### src/rtl/pulse_trig_sched.sv
// pulse_trig_sched
//   Time-triggered pulse command scheduler. Entries (command, register
//   operand, fire time) are queued in a small circular buffer. The head entry
//   is compared against a free-running time counter (qclk); when it is due it
//   is popped and presented on the outputs with a one-cycle write enable and
//   strobe in the following cycle. A head whose time has already passed is
//   either fired and flagged (HALT_ON_LATE=0) or flagged and frozen in HALT
//   until flush (HALT_ON_LATE=1).
//
// Ports
//   clk, reset           : clock, synchronous active-high reset
//   cmd_in/reg_in        : command word and operand to enqueue
//   cmd_time             : qclk value at which the entry fires
//   cmd_valid/cmd_ready  : enqueue handshake
//   sync                 : clears qclk on the next cycle
//   flush                : empties the queue, leaves HALT
//   pulse_cmd_out/reg_out: last fired entry (held between fires)
//   pulse_write_en       : one-cycle write enable per fired entry
//   cstrobe_out          : one-cycle strobe, coincident with pulse_write_en
//   qclk                 : free-running time counter
//   count                : number of queued entries
//   late_err             : sticky late-entry flag, cleared only by reset
//   halted               : high while in HALT
//
// State  | meaning
// -------+-----------------------------------------------------------
// IDLE   | queue empty, nothing to compare
// WAIT   | head entry pending, compared against qclk every cycle
// HALT   | late head seen with HALT_ON_LATE=1; frozen until flush/reset

module pulse_trig_sched #(
  parameter int CMD_WIDTH    = 64,
  parameter int DATA_WIDTH   = 32,
  parameter int TIME_WIDTH   = 32,
  parameter int DEPTH        = 4,
  parameter bit HALT_ON_LATE = 1'b0
) (
  input  logic                    clk,
  input  logic                    reset,
  input  logic [CMD_WIDTH-1:0]    cmd_in,
  input  logic [DATA_WIDTH-1:0]   reg_in,
  input  logic [TIME_WIDTH-1:0]   cmd_time,
  input  logic                    cmd_valid,
  output logic                    cmd_ready,
  input  logic                    sync,
  input  logic                    flush,
  output logic [CMD_WIDTH-1:0]    pulse_cmd_out,
  output logic [DATA_WIDTH-1:0]   reg_out,
  output logic                    pulse_write_en,
  output logic                    cstrobe_out,
  output logic [TIME_WIDTH-1:0]   qclk,
  output logic [$clog2(DEPTH):0]  count,
  output logic                    late_err,
  output logic                    halted
);

  localparam int AW = $clog2(DEPTH);
  localparam logic [AW:0]           DEPTH_C = (AW+1)'(DEPTH);
  localparam logic [AW:0]           CNT_ONE = (AW+1)'(1);
  localparam logic [AW-1:0]         PTR_ONE = AW'(1);
  localparam logic [TIME_WIDTH-1:0] T_ONE   = TIME_WIDTH'(1);

  typedef enum logic [1:0] {
    ST_IDLE = 2'd0,
    ST_WAIT = 2'd1,
    ST_HALT = 2'd2
  } state_t;

  state_t                 state_q;
  logic [TIME_WIDTH-1:0]  qclk_q;
  logic [AW-1:0]          wr_ptr_q, rd_ptr_q;
  logic [AW:0]            count_q;

  logic [CMD_WIDTH-1:0]   cmd_mem_q  [DEPTH];
  logic [DATA_WIDTH-1:0]  reg_mem_q  [DEPTH];
  logic [TIME_WIDTH-1:0]  time_mem_q [DEPTH];

  logic [CMD_WIDTH-1:0]   pulse_cmd_q;
  logic [DATA_WIDTH-1:0]  reg_out_q;
  logic                   write_en_q;
  logic                   cstrobe_q;
  logic                   late_err_q;

  logic [TIME_WIDTH-1:0]  diff;
  logic                   head_valid;
  logic                   head_due;
  logic                   head_late;
  logic                   push;
  logic                   pop;
  logic                   halt_go;

  // Head is read straight from the buffer; count_q only rises the cycle after
  // a push, so a new entry is never compared in its own push cycle.
  always_comb begin
    diff       = time_mem_q[rd_ptr_q] - qclk_q;
    head_valid = (state_q == ST_WAIT) && (count_q != '0);
    head_due   = (diff == '0);
    head_late  = diff[TIME_WIDTH-1];
    cmd_ready  = (count_q < DEPTH_C) && (state_q != ST_HALT);
    push       = cmd_valid && cmd_ready && !flush;
    pop        = head_valid && !flush && (head_due || (head_late && !HALT_ON_LATE));
    halt_go    = head_valid && !flush && head_late && HALT_ON_LATE;
  end

  // Time counter and queue bookkeeping
  always_ff @(posedge clk) begin
    if (reset) begin
      qclk_q   <= '0;
      wr_ptr_q <= '0;
      rd_ptr_q <= '0;
      count_q  <= '0;
    end else begin
      qclk_q <= sync ? '0 : qclk_q + T_ONE;
      if (flush) begin
        wr_ptr_q <= '0;
        rd_ptr_q <= '0;
        count_q  <= '0;
      end else begin
        if (push) wr_ptr_q <= wr_ptr_q + PTR_ONE;
        if (pop)  rd_ptr_q <= rd_ptr_q + PTR_ONE;
        case ({push, pop})
          2'b10:   count_q <= count_q + CNT_ONE;
          2'b01:   count_q <= count_q - CNT_ONE;
          default: count_q <= count_q;
        endcase
      end
    end
  end

  // Entry storage; contents are don't-care until written, so no reset.
  always_ff @(posedge clk) begin
    if (push && !reset) begin
      cmd_mem_q[wr_ptr_q]  <= cmd_in;
      reg_mem_q[wr_ptr_q]  <= reg_in;
      time_mem_q[wr_ptr_q] <= cmd_time;
    end
  end

  // Scheduler FSM with registered outputs
  always_ff @(posedge clk) begin
    if (reset) begin
      state_q     <= ST_IDLE;
      pulse_cmd_q <= '0;
      reg_out_q   <= '0;
      write_en_q  <= 1'b0;
      cstrobe_q   <= 1'b0;
      late_err_q  <= 1'b0;
    end else begin
      write_en_q <= pop;
      cstrobe_q  <= pop;
      if (pop) begin
        pulse_cmd_q <= cmd_mem_q[rd_ptr_q];
        reg_out_q   <= reg_mem_q[rd_ptr_q];
      end
      if ((pop && head_late) || halt_go) late_err_q <= 1'b1;

      case (state_q)
        ST_IDLE: begin
          if (push) state_q <= ST_WAIT;
        end
        ST_WAIT: begin
          if (flush)
            state_q <= ST_IDLE;
          else if (halt_go)
            state_q <= ST_HALT;
          else if (pop && !push && (count_q == CNT_ONE))
            state_q <= ST_IDLE;
        end
        ST_HALT: begin
          if (flush) state_q <= ST_IDLE;
        end
        default: state_q <= ST_IDLE;
      endcase
    end
  end

  assign pulse_cmd_out  = pulse_cmd_q;
  assign reg_out        = reg_out_q;
  assign pulse_write_en = write_en_q;
  assign cstrobe_out    = cstrobe_q;
  assign qclk           = qclk_q;
  assign count          = count_q;
  assign late_err       = late_err_q;
  assign halted         = (state_q == ST_HALT);

endmodule

### config.mk
export PLATFORM = asap7
export DESIGN_NAME = pulse_trig_sched
export DESIGN_NICKNAME = d
export VERILOG_FILES = /design/src/rtl/pulse_trig_sched.sv
export SDC_FILE = /design/constraint.sdc
export NUM_CORES = 1
export LEC_CHECK = 0
export BUFFER_PORTS_ARGS = -buffer_cell BUFx4_ASAP7_75t_R
export CORE_MARGIN = 1
export CORE_UTILIZATION = 25
export CORNER = WC
export CTS_CLUSTER_DIAMETER = 40
export DETAILED_ROUTE_END_ITERATION = 10
export PLACE_DENSITY_LB_ADDON = 0.1
export SETUP_SLACK_MARGIN = 20.0
export SLEW_MARGIN = 15
export SYNTH_ARGS = -nofsm -noshare
export SYNTH_HDL_FRONTEND = slang
export SYNTH_SLANG_ARGS = --single-unit
### constraint.sdc
# times in ps, capacitances in fF
create_clock -name clk -period 1620 [get_ports clk]
set_input_delay 162 -clock clk [delete_from_list [all_inputs] [get_ports clk]]
set_output_delay 162 -clock clk [all_outputs]
set_load 1 [all_outputs]
==> impl_metrics.env, run 1 <==
export IMPL_dominantRegCellSynth="DFFHQNx1"
export IMPL_cellPowerDensity_nw_per_um2=2050
export IMPL_hold_viol_final=0
export IMPL_critPathLaunchType="register"
export IMPL_tns_ps=0
export IMPL_ys_seq_area_frac=0.424
export IMPL_cts_htree_levels=2
export IMPL_coreArea_sq_um=1780
export IMPL_place_hpwl_mm=7.33
export IMPL_grtUsagem2=0.165
export IMPL_crit_chain="INVx1 > BUFx2 > AO21x1 > OA22x2 > AND2x2 > AND4x1 > AND4x1 > AO211x2 > OR3x1 > OA211x2 > AND5x1 > AND5x1 > AOI21x1 > BUFx5 > OR3x1 > AND3x1"
export IMPL_cts_buffer_depth=3
export IMPL_min_period_ps=1321
export IMPL_initialDrtViolationCount=582
export IMPL_ctsHoldBuffers=0
export IMPL_tightest_slew_ps=260
export IMPL_die_height_microns=44.3
export IMPL_grt_max_degree=77
export IMPL_synth_area_sq_um=448
export IMPL_io_buffers=267
export IMPL_synth_largest_area_cell="DFFHQNx1"
export IMPL_ys_seq_elements=652
export IMPL_path_delay_family="simple AND/OR/NAND/NOR gates"
export IMPL_ant_nets=0
export IMPL_m4WireLength_microns=535
export IMPL_via_count=29600
export IMPL_synth_top_area_frac=0.424
export IMPL_slowest_delay_ps=183
export IMPL_rr_endpoint="pulse_cmd_out[5]"
export IMPL_cap_violations=0
export IMPL_slew_violations=0
export IMPL_drive_gt1_frac=0.231
export IMPL_overflow=0
export IMPL_fmax_ghz=0.757
export IMPL_cts_resized=0
export IMPL_m4_usage=0.0155
export IMPL_synth_avg_cell_area_sq_um=0.124
export IMPL_r2r_slack_ps=299
export IMPL_ys_types=36
export IMPL_die_area_sq_um=1970
export IMPL_crit_buf_inv=3
export IMPL_cp_max_fo=50
export IMPL_diodes=0
export IMPL_status="completed"
export IMPL_dp_cells=4066
export IMPL_grt_util_m3=0.129
export IMPL_first_global_vias=27300
export IMPL_grt_pass1_wl_mm=16.5
export IMPL_cts_buffers=44
export IMPL_final_common_cell="DFFHQNx1"
export IMPL_track_usage=0.0672
export IMPL_synth_yosys_warnings=1
export IMPL_final_nets=3858
export IMPL_wl_m3_mm=5.08
export IMPL_tritoncts="built"
export IMPL_dieWidth_microns=44.3
export IMPL_r2r_cells=16
export IMPL_clock_skew_ps=16.6
export IMPL_cts_root_buffer="BUFx8"
export IMPL_leakage_nw=6320
export IMPL_syn_inst=3622
export IMPL_async_flop_share=0
export IMPL_synth_area_top_cells="DFFHQNx1, AO21x1, NOR2x1, NAND2x1, OA211x2"
export IMPL_viasPerCell=7.13
export IMPL_place_gp_congestion=0.557
export IMPL_seq_area_sq_um=190
export IMPL_drc=0
export IMPL_min_period_over_period=0.816
export IMPL_n_fill_cell=8214
export IMPL_wire_per_inst_microns=2.72
export IMPL_cp_data_required_time_ps=1751
export IMPL_wl_m2_mm=5.22
export IMPL_drt_pass1_iterations=4
export IMPL_rows=156
export IMPL_fin_cells=4148
export IMPL_worstSetupEndpointType="register"
export IMPL_rsz0062_at_grt="no"
export IMPL_grt_most_used_layer="M2"
export IMPL_worst_setup_path_type="register to register"
export IMPL_cp_num_cells=16
export IMPL_hold_class="input port to register"
export IMPL_critPathArrivalTime_ps=1452
export IMPL_slew_headroom=0.187
export IMPL_syn_nets=3755
export IMPL_ios=269
export IMPL_setup_viol=0
export IMPL_layout_common_cells="DFFHQNx1, AO21x1, NOR2x1"
export IMPL_start_util=0.252
export IMPL_wl_mm=11.3
export IMPL_cts_setup_buffers=0
export IMPL_ir_drop_mv=0.810
export IMPL_cts_sinks=652
export IMPL_insertion_delay_ps=149
export IMPL_worst_path_max_delay_cell="DFFHQNx3"
export IMPL_syn2layout_area_growth_pct=9.92
export IMPL_path_clk_slew_ps=22
export IMPL_crit_end="pulse_cmd_out[5]"
export IMPL_multi_input_area_sq_um=222
## worst min-delay path by stage
stage                                 from               end  slack [ps]  depth (start not counted)
final                           reg_in[29]  reg_mem_q[1][29]          60                          2
after floorplan           pulse_cmd_out[0]  pulse_cmd_out[0]          94                          2
after global routing            reg_in[25]  reg_mem_q[0][25]          41                          2
after global placement          reg_out[6]        reg_out[6]          97                          2
after CTS                       cmd_in[29]  cmd_mem_q[0][29]          41                          2
after detailed placement       reg_out[12]       reg_out[12]          97                          2
## cell type report
cell class | instances | share of cell area
multi-input cells | 2328 | 0.452
flip-flops and latches | 652 | 0.386
repair buffers | 316 | 0.0670
clock buffers | 68 | 0.0350
inverters | 382 | 0.0341
well taps | 391 | 0.0231
clock inverters | 10 | 0.00302
tie cells | 1 | 0.0000888
## where the power goes
part           switching [W]  total [W]  leakage [nW]  internal, W
registers          0.0000334   0.000486          2010     0.000451
logic              0.0000816   0.000205          3930     0.000119
clock network       0.000144   0.000321           385     0.000176
## state kept, by name (all words and copies together) (netlist names), named ones only
signal and cells:
reg_out 32, late_err 1, wr_ptr_q 2, qclk 32
cmd_mem_q 256, rd_ptr_q 2, state_q 1, pulse_cmd_out 64
count 3, reg_mem_q 128, time_mem_q 128, cstrobe_out 1
## cell usage after synthesis (31+ instances only)
| library cell | count |
|---|---|
| AND2x2 | 76 |
| AND3x1 | 132 |
| AO21x1 | 599 |
| BUFx2 | 259 |
| DFFHQNx1 | 652 |
| INVx1 | 382 |
| NAND2x1 | 360 |
| NOR2x1 | 535 |
| OA211x2 | 248 |
| OA21x2 | 31 |
| OR2x2 | 33 |
| OR3x1 | 121 |
| XNOR2x2 | 36 |
## metrics by stage
step                       util  area [sq um]  hold WS [ps]  worst slack [ps]  power [W]
after CTS                 0.276           491          40.7               283    0.00102
after detailed placement  0.265           473          96.6               297   0.000703
after global routing      0.277           493          40.8               221    0.00105
after global placement    0.265           473          97.4               297   0.000704
final                     0.277           493          59.8               299    0.00101
after floorplan               -           448          94.3               594   0.000673
## routing by layer
layer,vias up,part of all wire
M7,-,0
M6,0,0
M5,2,0.040
M4,236,0.047
M3,774,0.45
M2,16500,0.46
M1,12100,-
## kinds of logic after synthesis
group / Yosys count / share of synthesized area
other: 1 / 0.0000976
adder cells (fa/ha/maj): 11 / 0.00322
flip-flops: 652 / 0.424
AND/OR/NAND/NOR: 1304 / 0.257
XOR/XNOR: 43 / 0.0154
AO/OA/AOI/OAI: 970 / 0.220
buffers and inverters: 641 / 0.0794
Power figures use the tool's default switching activity.
==> run 2, diff against run 1 <==
Settings changed: ABC_AREA from default to 1.
Clock period 1620 ps to 1115 ps, I/O delays scaled along.
==> run 2 against run 1 <==
Net effect:
- worst hold slack got worse by 27 ps
- non-clock buffer count rose by 31
- largest power group unchanged
- critical path type unchanged
- critical path depth rose by 5
- critical endpoint is now pulse_cmd_out[24]
- area after synthesis rose by 6.2%
- clock power rose by 74%
==> impl_metrics.env, run 2 <==
export IMPL_status="completed"
export IMPL_wl_m3_mm=6.01
export IMPL_dieWidth_microns=45.6
export IMPL_leakage_nw=6800
export IMPL_slowest_delay_ps=127
export IMPL_dominantRegCellSynth="DFFHQNx1"
export IMPL_synth_avg_cell_area_sq_um=0.121
export IMPL_crit_chain="BUFx6f > BUFx2 > NOR2x1 > INVx1 > AOI21x1 > OAI21x1 > NAND2x1 > NOR2x1 > NAND2x2 > NOR2x1 > AND2x2 > NAND2x1 > AO21x1 > OAI21x1 > NOR2x1 > NAND3x1 > OAI21x1 > NAND2x1 > INVx4 > BUFx6f > AO21x1"
export IMPL_wl_mm=13.0
export IMPL_worstSetupEndpointType="register"
export IMPL_tns_ps=0
export IMPL_tightest_slew_ps=233
export IMPL_final_common_cell="AO21x1"
export IMPL_drc=0
export IMPL_async_flop_share=0
export IMPL_worst_setup_path_type="register to register"
export IMPL_track_usage=0.0736
export IMPL_wire_per_inst_microns=2.89
export IMPL_wl_m2_mm=5.82
export IMPL_grt_pass1_wl_mm=19.0
export IMPL_cts_sinks=652
export IMPL_synth_area_sq_um=476
export IMPL_yosysMostFrequentCell="AO21x1"
export IMPL_coreArea_sq_um=1890
export IMPL_ys_types=36
export IMPL_overflow=0
export IMPL_ctsHoldBuffers=0
export IMPL_path_clk_slew_ps=20
export IMPL_ir_drop_mv=1.73
export IMPL_fmax_ghz=0.962
export IMPL_cap_violations=0
export IMPL_synth_yosys_warnings=1
export IMPL_via_count=32200
export IMPL_critPathArrivalTime_ps=1137
export IMPL_critPathLaunchType="register"
export IMPL_syn_inst=3924
export IMPL_top_register="cmd_mem_q"
export IMPL_layout_common_cells="AO21x1, NOR2x1, DFFHQNx1"
export IMPL_holdPathStages=2
export IMPL_r2r_cells=21
export IMPL_cp_max_fo=35
export IMPL_fin_util=0.278
export IMPL_die_height_microns=45.6
export IMPL_cellPowerDensity_nw_per_um2=2940
export IMPL_diodes=0
export IMPL_min_period_over_period=0.932
export IMPL_ant_nets=0
export IMPL_cp_common_cell="NOR2x1"
export IMPL_slew_headroom=0.271
export IMPL_die_area_sq_um=2080
export IMPL_viasPerCell=7.18
export IMPL_ios=269
export IMPL_worst_path_max_delay_cell="DFFHQNx3"
export IMPL_cts_root_buffer="BUFx16f"
export IMPL_rows=161
export IMPL_clock_skew_ps=13.5
export IMPL_cts_buffer_depth=3
export IMPL_synthTopCellsByCount="AO21x1, NOR2x1, DFFHQNx1"
export IMPL_final_nets=4190
export IMPL_rsz0062_at_grt="no"
export IMPL_m4WireLength_microns=649
export IMPL_synth_largest_area_cell="DFFHQNx1"
export IMPL_initialDrtViolationCount=518
export IMPL_cts_setup_buffers=0
export IMPL_place_gp_congestion=0.544
export IMPL_tritoncts="built"
export IMPL_io_buffers=267
export IMPL_cts_buffers=44
export IMPL_cts_resized=0
export IMPL_syn2layout_area_growth_pct=10.5
export IMPL_largest_reg_flops=256
export IMPL_cts_htree_levels=2
export IMPL_syn_nets=4057
export IMPL_min_period_ps=1039
export IMPL_insertion_delay_ps=126
export IMPL_start_util=0.251
export IMPL_ys_seq_area_frac=0.400
export IMPL_hold_viol_final=0
export IMPL_n_fill_cell=8753
export IMPL_synth_area_top_cells="DFFHQNx1, AO21x1, NOR2x1, NAND2x1, OAI21x1"
export IMPL_hold_class="input port to register"
export IMPL_reg_largest_list="cmd_mem_q x256, reg_mem_q x128, time_mem_q x128"
export IMPL_drive_gt1_frac=0.147
export IMPL_ys_seq_elements=652
export IMPL_slew_violations=0
export IMPL_first_global_vias=30100
export IMPL_drt_pass1_iterations=5
export IMPL_synth_top_area_frac=0.400
export IMPL_setup_viol=0
export IMPL_cp_data_required_time_ps=1213
export IMPL_grt_max_degree=76
export IMPL_place_hpwl_mm=9.06
## run 2: final timing paths
path | slack, ps | to | startpoint
min | 32 | reg_mem_q[1][24] | reg_in[24]
min reg2reg | 104 | pulse_cmd_out[26] | pulse_cmd_out[26]
max reg2reg | 76 | pulse_cmd_out[24] | register
max | 76 | pulse_cmd_out[24] | register
## run 2: final cells by class
type,count,area [sq um],area share
multi-input combinational,2687,251,0.477
sequential,652,190,0.362
timing repair buffer,347,35.1,0.0668
clock buffer,68,22.0,0.0419
inverter,324,14.5,0.0276
tap,403,11.8,0.0224
clock inverter,7,1.37,0.00261
tie,1,0.0437,0.0000832
## run 2: metrics by stage
| stage | power [W] | setup WS [ps] | hold WS (ps) | instances | area [sq um] |
|---|---|---|---|---|---|
| 3_3_place_gp | 0.00101 | 78.5 | 104 | 4411 | 502 |
| 3_5_place_dp | 0.00101 | 78.3 | 103 | 4411 | 502 |
| 2_1_floorplan | 0.000957 | 273 | 102 | 3924 | 476 |
| 5_1_grt | 0.00160 | 28.6 | 18.0 | 4489 | 526 |
| 4_1_cts | 0.00157 | 76.4 | 13.6 | 4486 | 525 |
| 6_report | 0.00155 | 76.0 | 32.5 | 4489 | 526 |
## run 2: worst max-delay path: cells and delay by family, from the launching register on
kind                   cells  cell delay [ps]
flip-flops                 1              127
buffers and inverters      5              254
AND/OR/NAND/NOR           10              350
AO/OA/AOI/OAI              6              231
## run 2: power breakdown
part | internal, W | switching [W] | total (W)
Sequential | 0.000637 | 0.0000402 | 0.000679
Clock | 0.000347 | 0.000211 | 0.000559
Combinational | 0.000147 | 0.000159 | 0.000310
Total | 0.00113 | 0.000410 | 0.00155
## run 2: cell families (layout without fill, tap and decap cells)
logic type                after synthesis  after routing  share of synthesized area
buffers and inverters                 584            746                     0.0735
DFF                                   652            652                      0.400
AOI/OAI and AO/OA                    1396           1396                      0.282
xor gates and xnor gates               10             10                    0.00337
and+or+nand+nor                      1281           1281                      0.241
other                                   1              1                  0.0000919
## run 2: metal layers
| layer | global-route usage | vias to the layer above | part of all wire |
|---|---|---|---|
| M6 | 0.000205 | 0 | 0.00023 |
| M4 | 0.0178 | 263 | 0.050 |
| M2 | 0.177 | 18000 | 0.45 |
| M7 | 0 | - | 0 |
| M3 | 0.144 | 869 | 0.46 |
| M5 | 0.0203 | 8 | 0.038 |
| M1 | - | 13100 | - |
==> run 3, diff against run 2 <==
Settings changed: PLACE_DENSITY from default to 0.4, PLACE_DENSITY_LB_ADDON 0.1 to default.
==> run 3 against run 2 <==
Net effect:
- clock-buffer cell count shrank 4
- utilization rose by 0.055 points
- sequential share of layout area decreased by 0.072 points
- non-clock buffer count decreased by 3
- sequential cell count unchanged
- design area rose by 0.20%
- via count shrank 1.1%
- largest cell class unchanged
- highest routed layer is now M5
==> impl_metrics.env, run 3 (same netlist as run 2, synthesis figures left out) <==
export IMPL_status="completed"
export IMPL_ir_drop_mv=1.74
export IMPL_ios=269
export IMPL_io_buffers=267
export IMPL_overflow=0
export IMPL_cp_max_fo=34
export IMPL_setup_viol=0
export IMPL_ant_nets=0
export IMPL_coreArea_sq_um=1890
export IMPL_worst_path_max_delay_cell="DFFHQNx3"
export IMPL_start_util=0.251
export IMPL_critPathLaunchType="register"
export IMPL_track_usage=0.0709
export IMPL_grt_pass1_wl_mm=18.4
export IMPL_initialDrtViolationCount=471
export IMPL_min_period_ps=1025
export IMPL_viasPerCell=7.10
export IMPL_first_global_vias=29700
export IMPL_slowest_delay_ps=122
export IMPL_worst_setup_path_type="register to register"
export IMPL_hold_viol_final=0
export IMPL_tritoncts="built"
export IMPL_wire_per_inst_microns=2.80
export IMPL_crit_buf_inv=4
export IMPL_cts_buffers=44
export IMPL_tightest_slew_ps=233
export IMPL_cellPowerDensity_nw_per_um2=2950
export IMPL_die_height_microns=45.6
export IMPL_drt_pass1_iterations=4
export IMPL_final_common_cell="AO21x1"
export IMPL_path_delay_family="simple AND/OR/NAND/NOR gates"
export IMPL_pre_cts_slack_ps=115
export IMPL_cts_sinks=652
export IMPL_slew_violations=0
export IMPL_cts_htree_levels=2
export IMPL_tns_ps=0
export IMPL_diodes=0
export IMPL_path_clk_slew_ps=22
export IMPL_cts_resized=0
export IMPL_cts_setup_buffers=0
export IMPL_layout_common_cells="AO21x1, NOR2x1, DFFHQNx1"
export IMPL_leakage_nw=6830
export IMPL_grt_max_degree=81
export IMPL_cts_root_buffer="BUFx16f"
export IMPL_syn2layout_area_growth_pct=10.7
export IMPL_rows=161
export IMPL_place_gp_congestion=0.547
export IMPL_n_fill_cell=8695
export IMPL_cap_violations=0
export IMPL_final_nets=4187
export IMPL_largest_reg_flops=256
export IMPL_clock_skew_ps=13.9
export IMPL_hold_class="input port to register"
export IMPL_dieWidth_microns=45.6
export IMPL_insertion_delay_ps=127
export IMPL_worst_slack_ps=90.3
export IMPL_fmax_ghz=0.976
export IMPL_top_register="cmd_mem_q"
export IMPL_cp_data_required_time_ps=1214
export IMPL_drc=0
export IMPL_wl_mm=12.6
export IMPL_worstSetupEndpointType="register"
export IMPL_rsz0062_at_grt="no"
export IMPL_slew_headroom=0.271
export IMPL_reg_largest_list="cmd_mem_q x256, reg_mem_q x128, time_mem_q x128"
export IMPL_cts_buffer_depth=3
export IMPL_die_area_sq_um=2080
export IMPL_min_period_over_period=0.919
export IMPL_critPathArrivalTime_ps=1124
export IMPL_via_count=31900
export IMPL_drive_gt1_frac=0.146
export IMPL_ctsHoldBuffers=0
export IMPL_place_hpwl_mm=8.81
export IMPL_crit_chain="INVx5 > BUFx6f > OAI21x1 > NOR2x1 > OAI21x1 > NAND2x1 > NOR2x1 > NAND3x1 > NAND2x1 > NAND2x2 > NAND2x1 > NAND2x1 > AOI21x1 > OAI21x1 > NOR2x1 > NAND3x1 > OAI21x1 > INVx5 > BUFx3 > AND3x1 > AO21x1"
## run 3: cell types whose count changed in the layout (fill, tap and decap cells not counted), sizes merged
cell and change:
INV +1, BUF -7, CKINVDC +3
## run 3: path summary, 6_finish.rpt
path,cells after the start,slack (ps),endpoint,start
worst min-delay path,2,32,cmd_mem_q[3][19],cmd_in[19]
worst max register to register,21,90,reg_out[21],register
worst max-delay path,21,90,reg_out[21],register
worst min register to register,3,104,pulse_cmd_out[31],pulse_cmd_out[31]
## run 3: metrics by stage
| step | cell area [sq um] | instances | power [W] | utilization | hold slack, ps |
|---|---|---|---|---|---|
| 2_1_floorplan | 476 | 3924 | 0.000957 | - | 102 |
| 3_3_place_gp | 502 | 4409 | 0.00101 | 0.265 | 103 |
| 3_5_place_dp | 502 | 4409 | 0.00101 | 0.265 | 104 |
| 4_1_cts | 526 | 4484 | 0.00157 | 0.278 | 14.9 |
| 5_1_grt | 527 | 4486 | 0.00160 | 0.278 | 19.7 |
| 6_report | 527 | 4486 | 0.00155 | 0.278 | 31.6 |
## run 3: cell type report
type,instances,area [sq um],area share
Clock inverter,11,2.48,0.00471
Tie cell,1,0.0437,0.0000830
Clock buffer,64,21.7,0.0412
Tap cell,403,11.8,0.0223
Inverter,324,14.5,0.0275
Timing Repair Buffer,344,35.4,0.0672
Multi-Input combinational cell,2687,251,0.476
Sequential cell,652,190,0.361
## run 3: report_power, final
part	internal [W]	switching, W	total (W)	leakage [nW]
Sequential	0.000637	0.0000401	0.000679	2020
Combinational	0.000147	0.000158	0.000309	4300
Clock	0.000348	0.000215	0.000564	509
Total	0.00113	0.000414	0.00155	6830
## run 3: layer usage
layer | vias up | GRT usage | routed length (microns)
M7 | - | 0 | 0
M6 | 0 | 0 | 0
M5 | 0 | 0.0152 | 379
M4 | 244 | 0.0198 | 694
M3 | 876 | 0.142 | 5940
M2 | 17700 | 0.168 | 5560
M1 | 13100 | - | -
